$ cat src/rtl/updown_sweep_pkg.sv
// updown_sweep_pkg: shared FSM state encoding and default dwell length for the sweep controller
package updown_sweep_pkg;
    typedef enum logic [2:0] {IDLE, UP, HOLD_HI, DOWN, HOLD_LO} state_t;
    localparam int HOLD_CYCLES_DEF = 2;
endpackage

$ cat src/rtl/updown_cnt_core.sv
// updown_cnt_core: loadable up/down counter datapath
// Ports: clk, reset (async active-low) | load/load_val: synchronous load |
//        en: step enable | up_down: 1 = +1, 0 = -1 | count: current value
module updown_cnt_core #(
    parameter int WIDTH = 4
) (
    input  logic             clk,
    input  logic             reset,
    input  logic             load,
    input  logic [WIDTH-1:0] load_val,
    input  logic             en,
    input  logic             up_down,
    output logic [WIDTH-1:0] count
);
    logic [WIDTH-1:0] count_q, count_d;

    always_comb
        count_d = load ? load_val
                : en   ? (up_down ? count_q + WIDTH'(1) : count_q - WIDTH'(1))
                : count_q;

    always_ff @(posedge clk or negedge reset)
        if (!reset) count_q <= '0;
        else        count_q <= count_d;

    assign count = count_q;
endmodule

$ cat src/rtl/updown_sweep_ctrl.sv
// updown_sweep_ctrl: triangle sweep controller between latched lo/hi limits with dwell at each limit
// Ports: clk, reset (async active-low) | start/stop: one-cycle requests |
//        lo/hi/sweeps: run config sampled at accepted start (sweeps 0 = endless) |
//        count/dir: counter value and direction | busy: not IDLE | done/err: one-cycle pulses
module updown_sweep_ctrl
    import updown_sweep_pkg::*;
#(
    parameter int WIDTH       = 4,
    parameter int HOLD_CYCLES = HOLD_CYCLES_DEF
) (
    input  logic             clk,
    input  logic             reset,
    input  logic             start,
    input  logic             stop,
    input  logic [WIDTH-1:0] lo,
    input  logic [WIDTH-1:0] hi,
    input  logic [3:0]       sweeps,
    output logic [WIDTH-1:0] count,
    output logic             dir,
    output logic             busy,
    output logic             done,
    output logic             err
);
    localparam bit         HAS_HOLD  = HOLD_CYCLES != 0;
    localparam logic [3:0] HOLD_LAST = 4'(HOLD_CYCLES - 1);

    state_t           state_q, state_d;
    logic [WIDTH-1:0] lo_q, lo_d, hi_q, hi_d;
    logic [3:0]       sweep_q, sweep_d, hold_q, hold_d;
    logic             dir_q, dir_d, done_q, done_d, err_q, err_d;
    logic             load, en, up;

    updown_cnt_core #(.WIDTH(WIDTH)) u_core (
        .clk      (clk),
        .reset    (reset),
        .load     (load),
        .load_val (lo),
        .en       (en),
        .up_down  (up),
        .count    (count)
    );

    always_comb begin
        state_d = state_q;
        lo_d    = lo_q;
        hi_d    = hi_q;
        sweep_d = sweep_q;
        hold_d  = hold_q;
        dir_d   = dir_q;
        done_d  = 1'b0;
        err_d   = 1'b0;
        load    = 1'b0;
        en      = 1'b0;
        up      = 1'b1;
        // stop outranks everything; count and dir simply freeze
        if (stop && state_q != IDLE) begin
            state_d = IDLE;
        end else begin
            case (state_q)
                IDLE: if (start && !stop) begin
                    if (lo < hi) begin
                        lo_d    = lo;
                        hi_d    = hi;
                        sweep_d = sweeps;
                        load    = 1'b1;
                        dir_d   = 1'b1;
                        state_d = UP;
                    end else begin
                        err_d = 1'b1;
                    end
                end
                UP: begin
                    en = 1'b1;
                    // decide on the edge where count becomes hi
                    if (count == hi_q - WIDTH'(1)) begin
                        hold_d  = '0;
                        state_d = HAS_HOLD ? HOLD_HI : DOWN;
                        dir_d   = HAS_HOLD;
                    end
                end
                HOLD_HI: begin
                    if (hold_q == HOLD_LAST) begin
                        state_d = DOWN;
                        dir_d   = 1'b0;
                    end else begin
                        hold_d = hold_q + 4'd1;
                    end
                end
                DOWN: begin
                    en = 1'b1;
                    up = 1'b0;
                    if (count == lo_q + WIDTH'(1)) begin
                        hold_d = '0;
                        // sweep_q == 0 means endless, so it never counts down
                        if (sweep_q == 4'd1) begin
                            state_d = IDLE;
                            done_d  = 1'b1;
                        end else begin
                            if (sweep_q != 4'd0) sweep_d = sweep_q - 4'd1;
                            state_d = HAS_HOLD ? HOLD_LO : UP;
                            dir_d   = !HAS_HOLD;
                        end
                    end
                end
                HOLD_LO: begin
                    if (hold_q == HOLD_LAST) begin
                        state_d = UP;
                        dir_d   = 1'b1;
                    end else begin
                        hold_d = hold_q + 4'd1;
                    end
                end
                default: state_d = IDLE;
            endcase
        end
    end

    always_ff @(posedge clk or negedge reset) begin
        if (!reset) begin
            state_q <= IDLE;
            lo_q    <= '0;
            hi_q    <= '0;
            sweep_q <= '0;
            hold_q  <= '0;
            dir_q   <= 1'b1;
            done_q  <= 1'b0;
            err_q   <= 1'b0;
        end else begin
            state_q <= state_d;
            lo_q    <= lo_d;
            hi_q    <= hi_d;
            sweep_q <= sweep_d;
            hold_q  <= hold_d;
            dir_q   <= dir_d;
            done_q  <= done_d;
            err_q   <= err_d;
        end
    end

    assign dir  = dir_q;
    assign busy = state_q != IDLE;
    assign done = done_q;
    assign err  = err_q;
endmodule

$ cat config.mk
export PLATFORM = asap7
export DESIGN_NAME = updown_sweep_ctrl
export DESIGN_NICKNAME = d
export VERILOG_FILES = /design/src/rtl/updown_sweep_pkg.sv /design/src/rtl/updown_cnt_core.sv /design/src/rtl/updown_sweep_ctrl.sv
export SDC_FILE = /design/constraint.sdc
export NUM_CORES = 1
export LEC_CHECK = 0
export ABC_AREA = 1
export BUFFER_PORTS_ARGS = -buffer_cell BUFx2_ASAP7_75t_R
export CAP_MARGIN = 20
export CORE_MARGIN = 2.5
export CORE_UTILIZATION = 38
export CORNER = TC
export CTS_CLUSTER_SIZE = 8
export DETAILED_ROUTE_END_ITERATION = 8
export PLACE_DENSITY = 0.69
export SLEW_MARGIN = 20
export SYNTH_ARGS = -nofsm -noshare
export SYNTH_HDL_FRONTEND = slang
export SYNTH_SLANG_ARGS = --single-unit
$ cat constraint.sdc
# times in ps, capacitances in fF
create_clock -name clk -period 950 [get_ports clk]
set_clock_uncertainty 5 [all_clocks]
set_input_delay 95 -clock clk [delete_from_list [all_inputs] [get_ports clk]]
set_output_delay 95 -clock clk [all_outputs]
set_load 3 [all_outputs]
==> results of run 1 <==
-- registers in the layout, indices dropped and copies added, names as in the netlist --
signal        flops
done              1
dir               1
sweep_q           4
err               1
lo_q              4
u_core.count      4
hold_q            4
hi_q              4
state_q           3
-- power groups by stage --
stage / logic [mW] / registers, mW / clock network [mW]
final: 0.198 / 0.0722 / 0.0167
after CTS: 0.199 / 0.0725 / 0.0171
after global placement: 0.197 / 0.0735 / 0
after global routing: 0.209 / 0.0739 / 0.0181
after floorplan: 0.194 / 0.0693 / 0
after detailed placement: 0.199 / 0.0738 / 0
-- routing by layer --
metal | part of all wire (%) | vias to the layer above | track usage, %
M1 | - | 800 | -
M2 | 40 | 1055 | 7.379
M3 | 47 | 71 | 6.510
M4 | 9.7 | 12 | 1.665
M5 | 3.0 | 0 | 0.8374
M6 | 0 | 0 | 0
M7 | 0 | - | 0
-- cells in the final DEF (no fill, tap or decap) --
master | synthesis | routed
AO221x1_ASAP7_75t_R | 3 | 3
NAND3x1_ASAP7_75t_R | 4 | 4
OAI21x1_ASAP7_75t_R | 14 | 14
FAx1_ASAP7_75t_R | 2 | 2
XNOR2x2_ASAP7_75t_R | 6 | 6
OA211x2_ASAP7_75t_R | 1 | 1
NAND3x2_ASAP7_75t_R | 1 | 1
AND3x1_ASAP7_75t_R | 9 | 9
DFFASRHQNx1_ASAP7_75t_R | 26 | 26
OR3x1_ASAP7_75t_R | 3 | 3
AND4x1_ASAP7_75t_R | 1 | 1
NAND2x1_ASAP7_75t_R | 22 | 22
TIEHIx1_ASAP7_75t_R | 1 | 26
BUFx2_ASAP7_75t_R | 0 | 26
AND2x2_ASAP7_75t_R | 9 | 9
AO21x1_ASAP7_75t_R | 14 | 14
NOR3x1_ASAP7_75t_R | 4 | 4
INVx1_ASAP7_75t_R | 32 | 32
INVx3_ASAP7_75t_R | 3 | 3
MAJx2_ASAP7_75t_R | 1 | 1
NOR2x2_ASAP7_75t_R | 7 | 7
BUFx8_ASAP7_75t_R | 0 | 1
AND3x4_ASAP7_75t_R | 1 | 1
INVx4_ASAP7_75t_R | 2 | 2
OA21x2_ASAP7_75t_R | 10 | 10
INVx2_ASAP7_75t_R | 4 | 4
AOI21x1_ASAP7_75t_R | 9 | 9
NOR2x1_ASAP7_75t_R | 19 | 19
XOR2x2_ASAP7_75t_R | 14 | 14
NAND2x2_ASAP7_75t_R | 4 | 4
OR2x2_ASAP7_75t_R | 3 | 3
-- logic make-up after synthesis --
logic type | synth area share [%]
AND/OR/NAND/NOR | 29.34
adder cells (fa/ha/maj) | 1.726
AO/OA/AOI/OAI | 17.54
XOR/XNOR | 10.26
flip-flops | 31.53
other | 0.1399
buffers and inverters | 9.468
-- how the worst max path moves through the flow --
stage,slack (ps),startpoint,cells past startpoint,to
after CTS,582,state_q[2]$_DFFE_PN0P_,8,u_core.count[3]$_DFFE_PN0P_
final,581,state_q[2]$_DFFE_PN0P_,8,u_core.count[3]$_DFFE_PN0P_
after global routing,564,state_q[2]$_DFFE_PN0P_,8,u_core.count[3]$_DFFE_PN0P_
after floorplan,607,state_q[2]$_DFFE_PN0P_,9,u_core.count[3]$_DFFE_PN0P_
after detailed placement,579,stop,8,u_core.count[3]$_DFFE_PN0P_
after global placement,584,stop,8,u_core.count[3]$_DFFE_PN0P_
-- worst max-delay path, cell delays in order, from the launching register on --
cell	delay, ps
DFFASRHQNx1_ASAP7_75t_R	89
INVx3_ASAP7_75t_R	24
NOR2x2_ASAP7_75t_R	20
AND3x1_ASAP7_75t_R	48
FAx1_ASAP7_75t_R	34
FAx1_ASAP7_75t_R	32
XNOR2x2_ASAP7_75t_R	42
XOR2x2_ASAP7_75t_R	33
AO221x1_ASAP7_75t_R	27
-- area by class of cell --
cell class / instances / area [um2]
Sequential cell: 26 / 9.856
Fill cell: 411 / 42.56
Inverter: 41 / 2.027
Tie cell: 26 / 1.137
Multi-Input combinational cell: 161 / 18.40
Clock buffer: 4 / 0.3937
Timing Repair Buffer: 23 / 1.677
Tap cell: 64 / 1.866
-- stage by stage --
| step | cells | util (%) |
|---|---|---|
| 2_1_floorplan | 261 | - |
| 3_3_place_gp | 341 | 44.87 |
| 3_5_place_dp | 341 | 44.87 |
| 4_1_cts | 345 | 45.38 |
| 5_1_grt | 345 | 45.38 |
| 6_report | 345 | 45.38 |
==> flow_summary.json, run 1 <==
{
  "outcome": "completed",
  "end_of_the_worst_register_to_register_path": "u_core.count[3]$_DFFE_PN0P_",
  "irDropWorstVdd_uv": 2043,
  "m2Wirelength_um": 209,
  "postRouteWirelength_um": 526,
  "m3WireLength_um": 249,
  "layout-drive-gt1-share_pct": 33.10,
  "grt_start_max_net_pins": 27,
  "antenna_cells_inserted": 0,
  "clk_latency_ps": 52,
  "timing.rr.start": "state_q[2]$_DFFE_PN0P_",
  "synthDistinctLibCells": 33,
  "design.final.nets": 300,
  "seqPwrFrac_pct": 25.2,
  "path_max_fanout": 6,
  "synth.yosys.warnings": 1,
  "critical_path.endpoint_type": "register",
  "io_buffers": 23,
  "relative_slew_slack_pct": 61.92,
  "layout_worst_path_cycle_share_pct": 38.84,
  "library_cell_with_the_highest_instance_count_after_synthesis": "INVx1_ASAP7_75t_R",
  "syn-instance-count": 236,
  "finalHoldViolations": 0,
  "seq_area_frac_synth_pct": 31.53,
  "setup-tns-final_ps": 0,
  "stdcell_area_um2": 35.36,
  "cts_inserted_buffers": 3,
  "cts_root_buf": "BUFx2_ASAP7_75t_R",
  "final_critical_path_setup_slack_ps": 581.0,
  "finalCriticalPeriod_ps": 369.0,
  "detailroute.via_count": 1938,
  "syn_std_cell_area_um2": 31.26,
  "number_of_buffers_inserted_for_hold_repair_after_clock_tree_synthesis": 0,
  "critical_path_required_time_ps": 981,
  "cts.sinks": 26,
  "cp-start-kind": "register",
  "worst-slew-pin-transition_ps": 121.9,
  "synth_area_leader_cell": "DFFASRHQNx1_ASAP7_75t_R",
  "row_count": 32,
  "first_pass_grt_wire_length_um": 873,
  "final-setup-viol-count": 0,
  "place_congestion": 0.5516,
  "grt_util_all_layers_pct": 3.366,
  "placeableCoreArea_um2": 77.92,
  "timing.max_cap.violations": 0,
  "synth_seq_cells": 26,
  "wl_per_cell_um": 1.525,
  "synth.top_cells.by_area": "DFFASRHQNx1_ASAP7_75t_R, XOR2x2_ASAP7_75t_R, NAND2x1_ASAP7_75t_R, NOR2x1_ASAP7_75t_R, OAI21x1_ASAP7_75t_R",
  "hold_slack_ps": 48.28,
  "slew_violations": 0,
  "detail_route.iter0.violations": 32,
  "maxClockFrequency_mhz": 2710,
  "yosys.area.top_type_share_pct": 31.53,
  "net-switching-power_mw": 0.1397,
  "swShare_pct": 48.75,
  "synth_area_per_cell_um2": 0.1325,
  "via_count_of_the_first_global_routing_pass": 1863,
  "worst-setup-path-type": "reg2reg",
  "reg2reg_setup_slack_ps": 581,
  "ys_top_cells_by_count": "INVx1_ASAP7_75t_R, DFFASRHQNx1_ASAP7_75t_R, NAND2x1_ASAP7_75t_R",
  "power-per-cell-area_nw_per_um2": 8108,
  "clk_transition_reported_paths_ps": 45,
  "cts_resized": 0,
  "min_path_type": "in2async",
  "r2r.worst_path.cells": 8,
  "die_height_um": 14.07,
  "clock_power_share_pct": 5.8,
  "drc": 0,
  "total_power_mw": 0.2867,
  "detailroute.wirelength.m4_um": 51,
  "asyncSetResetFlopFracSynth_pct": 100.0,
  "synth_top_flop_cell": "DFFASRHQNx1_ASAP7_75t_R",
  "grt.overflow.total": 0,
  "floorplan.initialDensity_pct": 40.12,
  "postRouteAntennaNets": 0,
  "cellInternalPower_mw": 0.1469,
  "flow.area_growth_from_synthesis_pct": 13.10,
  "unrepaired_setup_endpoints_after_global_routing": "false",
  "power_leakage_nw": 22.83,
  "combinationalPowerShare_pct": 69.0,
  "cp.arrival_ps": 400,
  "die_area_um2": 197.9,
  "cts_buffer_depth": 2,
  "first_pass_iters": 3,
  "placement.setup.worst_slack_ps": 578.8,
  "cts_tree": "built",
  "ctsHtreeMaxLevel": 1,
  "fp.dieW_um": 14.07,
  "number_of_vias_per_cell": 5.617,
  "dpl.hpwl_um": 442.1,
  "cell_area_placed_um2": 34.96,
  "i_o_pins": 24,
  "cts_setup_buffers": 0
}
No activity file was read; power rests on OpenSTA's default activity.
==> run 2: changes to the inputs <==
Settings changed: ABC_AREA 1 to 0.
Clock period 950 ps to 362 ps, I/O delays scaled along.
==> run 2 against run 1 <==
Compared with the run above:
- register-to-register slack lost 570 ps
- sequential share of layout area increased by 0.84 points
- critical path type unchanged
- clock-buffer cell count down 1
- highest routed layer unchanged
- first-iteration DRC count grew 19%
- core utilization up 1.5 points
==> flow_summary.json, run 2 <==
{
  "final_critical_path_setup_slack_ps": 14.88,
  "seq_area_frac_synth_pct": 33.50,
  "row_count": 31,
  "power-per-cell-area_nw_per_um2": 18340,
  "swShare_pct": 44.11,
  "grt.overflow.total": 0,
  "cts_buffer_depth": 2,
  "unrepaired_setup_endpoints_after_global_routing": "false",
  "cts_tree": "built",
  "cts_root_buf": "BUFx2_ASAP7_75t_R",
  "clk_transition_reported_paths_ps": 47,
  "worst-setup-path-type": "reg2reg",
  "timing.max_cap.violations": 0,
  "layout.cells.most_common": "BUFx2_ASAP7_75t_R",
  "asyncSetResetFlopFracSynth_pct": 100.0,
  "detail_route.iter0.violations": 38,
  "ctsHtreeMaxLevel": 1,
  "combinationalPowerShare_pct": 65.9,
  "cts_inserted_buffers": 3,
  "critical_path_required_time_ps": 395,
  "cellInternalPower_mw": 0.3519,
  "yosys.area.top_type_share_pct": 33.50,
  "placement.setup.worst_slack_ps": 25.11,
  "synth_top_flop_cell": "DFFASRHQNx1_ASAP7_75t_R",
  "via_count_of_the_first_global_routing_pass": 1982,
  "critical_path.endpoint_type": "register",
  "postRouteAntennaNets": 0,
  "clock_power_share_pct": 5.9,
  "flow.area_growth_from_synthesis_pct": 16.65,
  "path_max_fanout": 3,
  "synth.yosys.warnings": 1,
  "seqPwrFrac_pct": 28.2,
  "clk_latency_ps": 53,
  "irDropWorstVdd_uv": 3668,
  "antenna_cells_inserted": 0,
  "syn_std_cell_area_um2": 29.42,
  "wl_per_cell_um": 1.759,
  "power_leakage_nw": 21.63,
  "grt_util_all_layers_pct": 3.752,
  "layout-drive-gt1-share_pct": 33.94,
  "design.final.nets": 293,
  "outcome": "completed",
  "register_area_um2": 9.856,
  "net-switching-power_mw": 0.2777,
  "share_of_the_core_filled_with_cells_in_the_final_layout_pct": 46.87,
  "synthDistinctLibCells": 45,
  "setup-tns-final_ps": 0,
  "grt_start_max_net_pins": 27,
  "die_area_um2": 190.4,
  "detailroute.via_count": 2147,
  "ys_top_cells_by_count": "INVx1_ASAP7_75t_R, DFFASRHQNx1_ASAP7_75t_R, NOR2x1_ASAP7_75t_R",
  "io_buffers": 23,
  "place_congestion": 0.5318,
  "syn-instance-count": 217,
  "cts_resized": 0,
  "postRouteWirelength_um": 591,
  "library_cell_with_the_highest_instance_count_after_synthesis": "INVx1_ASAP7_75t_R",
  "worst-slew-pin-transition_ps": 120.4,
  "slew_violations": 0,
  "hold_slack_ps": 3.977,
  "synth.top_cells.by_area": "DFFASRHQNx1_ASAP7_75t_R, NOR2x1_ASAP7_75t_R, AO21x1_ASAP7_75t_R, INVx1_ASAP7_75t_R, XNOR2x2_ASAP7_75t_R",
  "dpl.hpwl_um": 463.7,
  "first_pass_grt_wire_length_um": 962,
  "drc": 0,
  "finalCriticalPeriod_ps": 347.1,
  "leading_cell_types_in_the_layout_fill_and_taps_excluded": "BUFx2_ASAP7_75t_R, INVx1_ASAP7_75t_R, DFFASRHQNx1_ASAP7_75t_R, TIEHIx1_ASAP7_75t_R, NOR2x1_ASAP7_75t_R",
  "fp.dieW_um": 13.80,
  "cp-start-kind": "register",
  "i_o_pins": 24,
  "synth_area_leader_cell": "DFFASRHQNx1_ASAP7_75t_R",
  "min_path_type": "in2async",
  "final-setup-viol-count": 0,
  "die_height_um": 13.80,
  "synth_area_per_cell_um2": 0.1356,
  "number_of_vias_per_cell": 6.390,
  "synth_seq_cells": 26,
  "final.fill_count": 424,
  "maxClockFrequency_mhz": 2881,
  "cp.arrival_ps": 380,
  "layout_worst_path_cycle_share_pct": 95.89,
  "reg2reg_setup_slack_ps": 15,
  "relative_slew_slack_pct": 62.37,
  "placeableCoreArea_um2": 73.22,
  "finalHoldViolations": 0,
  "floorplan.initialDensity_pct": 40.18,
  "cts.sinks": 26,
  "total_power_mw": 0.6296,
  "first_pass_iters": 4,
  "multi_input_area_um2": 17.12
}
[run 2: metrics by stage]
step | instances | cell area, um2
after floorplan | 242 | 30.55
final | 336 | 34.32
after detailed placement | 323 | 33.37
after global routing | 336 | 34.32
after global placement | 323 | 33.37
after CTS | 336 | 34.32
[run 2: final timing paths]
path                       cells after the start                           to              startpoint
setup / recovery                              10  u_core.count[3]$_DFFE_PN0P_  state_q[2]$_DFFE_PN0P_
hold / removal                                 2          lo_q[1]$_DFFE_PN0P_                   reset
setup reg to reg                              10  u_core.count[3]$_DFFE_PN0P_  state_q[2]$_DFFE_PN0P_
hold reg to reg                                2              dir$_DFFE_PN1P_         dir$_DFFE_PN1P_
max in group asynchronous                      2              dir$_DFFE_PN1P_                   reset
min in group clk                               3       sweep_q[3]$_DFFE_PN0P_               sweeps[3]
[run 2: timing repair]
| item | 4_1_cts | 5_1_grt |
|---|---|---|
| endpoints found under the hold margin | 33 | 0 |
| setup buffers | 0 | 0 |
| hold buffers | 9 | 0 |
[run 2: critical path, stage by stage (launching register included)]
cell	delay (ps)
DFFASRHQNx1_ASAP7_75t_R	67
INVx1_ASAP7_75t_R	14
OR3x1_ASAP7_75t_R	33
OR2x2_ASAP7_75t_R	31
INVx2_ASAP7_75t_R	13
FAx1_ASAP7_75t_R	25
FAx1_ASAP7_75t_R	35
XNOR2x2_ASAP7_75t_R	43
OR3x1_ASAP7_75t_R	33
OAI21x1_ASAP7_75t_R	9
AO21x2_ASAP7_75t_R	23
[run 2: cell families after synthesis]
group | Yosys count | synth area share, %
AOI/OAI and AO/OA | 63 | 26.02
xor gates and xnor gates | 12 | 6.739
adders and majority gates | 2 | 1.388
buffers and inverters | 39 | 8.176
DFF | 26 | 33.50
other | 1 | 0.1487
and+or+nand+nor | 74 | 24.03
[run 2: metal layers]
metal	vias to the layer above	GRT usage (%)	wire, um
M1	836	-	-
M2	1190	8.141	229
M3	97	7.484	294
M4	24	0.6773	31
M5	0	1.902	35
M6	0	0	0
M7	-	0	0
[run 2: layout make-up]
class,instances,area share (%)
clock inverter,1,0.2124
sequential,26,28.72
timing repair buffer,37,8.071
tap,62,5.268
tie,26,3.314
clock buffer,3,0.6372
multi-input combinational,151,49.87
inverter,30,3.908
[run 2: power groups by stage]
stage / clock network, mW / registers [mW] / logic, mW
2_1_floorplan: 0 / 0.176 / 0.375
3_3_place_gp: 0 / 0.181 / 0.411
3_5_place_dp: 0 / 0.181 / 0.414
4_1_cts: 0.0389 / 0.178 / 0.416
5_1_grt: 0.0409 / 0.182 / 0.435
6_report: 0.0370 / 0.178 / 0.415
==> run 3: changes to the inputs <==
Settings changed: BUFFER_PORTS_ARGS -buffer_cell BUFx2_ASAP7_75t_R to not set, DONT_BUFFER_PORTS set to 1, PLACE_DENSITY 0.69 to 0.67.
==> run 3 against run 2 <==
Compared with the run above:
- core utilization down 0.64 points
- sequential power about the same
- flip-flop and latch count unchanged
- power up 1.7%
- clock-buffer cell count up 1
- clock power up 21%
- wire length up 5.6%
- cell area down 1.4%
- largest power group unchanged
==> flow_summary.json, run 3 (same netlist as run 2, synthesis figures left out) <==
{
  "wl_per_cell_um": 1.902,
  "postRouteWirelength_um": 624,
  "first_pass_grt_wire_length_mm": 1.014,
  "layout.cells.most_common": "INVx1_ASAP7_75t_R",
  "cells_traversed_along_the_worst_timing_path": "INVx1, OR3x1, OR2x2, INVx2, FAx1, FAx1, XNOR2x2, OR3x1, OAI21x1, AO21x2",
  "detailroute.via_count": 2124,
  "layout-drive-gt1-share_pct": 31.95,
  "via_count_of_the_first_global_routing_pass": 1995,
  "postRouteAntennaNets": 0,
  "fp.dieW_um": 13.80,
  "final-setup-viol-count": 0,
  "cts_buffer_depth": 2,
  "die_area_um2": 190.4,
  "grt.overflow.total": 0,
  "min_path_type": "in2reg",
  "path_max_fanout": 3,
  "irDropWorstVdd_uv": 4008,
  "detail_route.iter0.violations": 57,
  "cp.buffers_inverters": 2,
  "maxClockFrequency_mhz": 2920,
  "row_count": 31,
  "finalCriticalPeriod_ps": 342.5,
  "cp-start-kind": "register",
  "timing.max_cap.violations": 0,
  "power-per-cell-area_nw_per_um2": 18910,
  "setup-tns-final_ps": 0,
  "clk_transition_reported_paths_ps": 46,
  "dpl.hpwl_um": 464.3,
  "critical_path_required_time_ps": 400,
  "i_o_pins": 24,
  "critical_path.endpoint_type": "register",
  "placement.setup.worst_slack_ps": 24.42,
  "antenna_cells_inserted": 0,
  "cpLargestDelayFamily": "simple AND/OR/NAND/NOR gates",
  "finalHoldViolations": 0,
  "drc": 0,
  "floorplan.initialDensity_pct": 40.18,
  "cp.arrival_ps": 380,
  "final_critical_path_setup_slack_ps": 19.48,
  "die_height_um": 13.80,
  "clk_latency_ps": 52,
  "io_buffers": 0,
  "unrepaired_setup_endpoints_after_global_routing": "false",
  "first_pass_iters": 2,
  "place_congestion": 0.5534,
  "critical_path.max_stage_delay_ps": 68,
  "leading_cell_types_in_the_layout_fill_and_taps_excluded": "INVx1_ASAP7_75t_R, BUFx2_ASAP7_75t_R, DFFASRHQNx1_ASAP7_75t_R, TIEHIx1_ASAP7_75t_R, NOR2x1_ASAP7_75t_R",
  "grt_util_all_layers_pct": 3.996,
  "design.final.nets": 285,
  "worst-setup-path-type": "reg2reg",
  "power_leakage_nw": 21.26,
  "cts_inserted_buffers": 3,
  "stdcell_area_um2": 33.85,
  "flow.area_growth_from_synthesis_pct": 15.07,
  "slew_violations": 0,
  "number_of_vias_per_cell": 6.476,
  "outcome": "completed",
  "cts_root_buf": "BUFx2_ASAP7_75t_R",
  "placeableCoreArea_um2": 73.22,
  "relative_slew_slack_pct": 63.63,
  "crit_slowest_cell": "DFFASRHQNx1_ASAP7_75t_R",
  "cts.sinks": 26,
  "cell_area_placed_um2": 31.78,
  "layout_worst_path_cycle_share_pct": 94.62,
  "cts_tree": "built",
  "grt_start_max_net_pins": 27,
  "worst-slew-pin-transition_ps": 116.4,
  "ctsHtreeMaxLevel": 1
}
run 3: through the flow:
stage | hold WS, ps | power (mW) | utilization [%] | cells
after floorplan | 4.532 | 0.5514 | - | 242
after global placement | 10.85 | 0.5750 | 43.41 | 301
after detailed placement | 10.94 | 0.5789 | 43.41 | 301
after CTS | 2.221 | 0.6418 | 46.24 | 328
after global routing | 4.074 | 0.6671 | 46.24 | 328
final | 4.637 | 0.6402 | 46.24 | 328
run 3: repair_timing:
| action | CTS | global route |
|---|---|---|
| hold endpoints to repair | 44 | 0 |
| gates resized for setup | 0 | 0 |
| setup buffers | 0 | 0 |
| hold buffers | 23 | 0 |
run 3: report_power, final:
group	switching [mW]	internal [mW]
registers	0.0449	0.134
logic	0.206	0.211
clock network	0.0270	0.0179
total	0.278	0.363
run 3: final timing paths:
check,startpoint,end,slack (ps),depth (start not counted)
worst min-delay path,stop,hold_q[1]$_DFFE_PN0P_,5,2
worst min register to register,sweep_q[3]$_DFFE_PN0P_,sweep_q[3]$_DFFE_PN0P_,73,2
min in group asynchronous,reset,u_core.count[2]$_DFFE_PN0P_,5,2
worst max-delay path,state_q[2]$_DFFE_PN0P_,u_core.count[3]$_DFFE_PN0P_,19,10
max in group asynchronous,reset,dir$_DFFE_PN1P_,290,2
worst max register to register,state_q[2]$_DFFE_PN0P_,u_core.count[3]$_DFFE_PN0P_,19,10
run 3: layout make-up:
| type | instances | area (um2) |
|---|---|---|
| Timing Repair Buffer | 29 | 2.202 |
| Inverter | 30 | 1.341 |
| Sequential cell | 26 | 9.856 |
| Tie cell | 26 | 1.137 |
| Multi-Input combinational cell | 151 | 17.12 |
| Fill cell | 380 | 39.37 |
| Clock buffer | 4 | 0.3937 |
| Tap cell | 62 | 1.808 |
run 3: layer usage:
layer	up-vias	GRT usage, %	share of wire (%)	wire length (um)
M5	0	1.567	5.0	31
M7	-	0	0	0
M3	110	8.183	50	310
M2	1175	8.481	37	231
M4	22	1.108	8.0	50
M6	0	0	0	0
M1	817	-	-	-
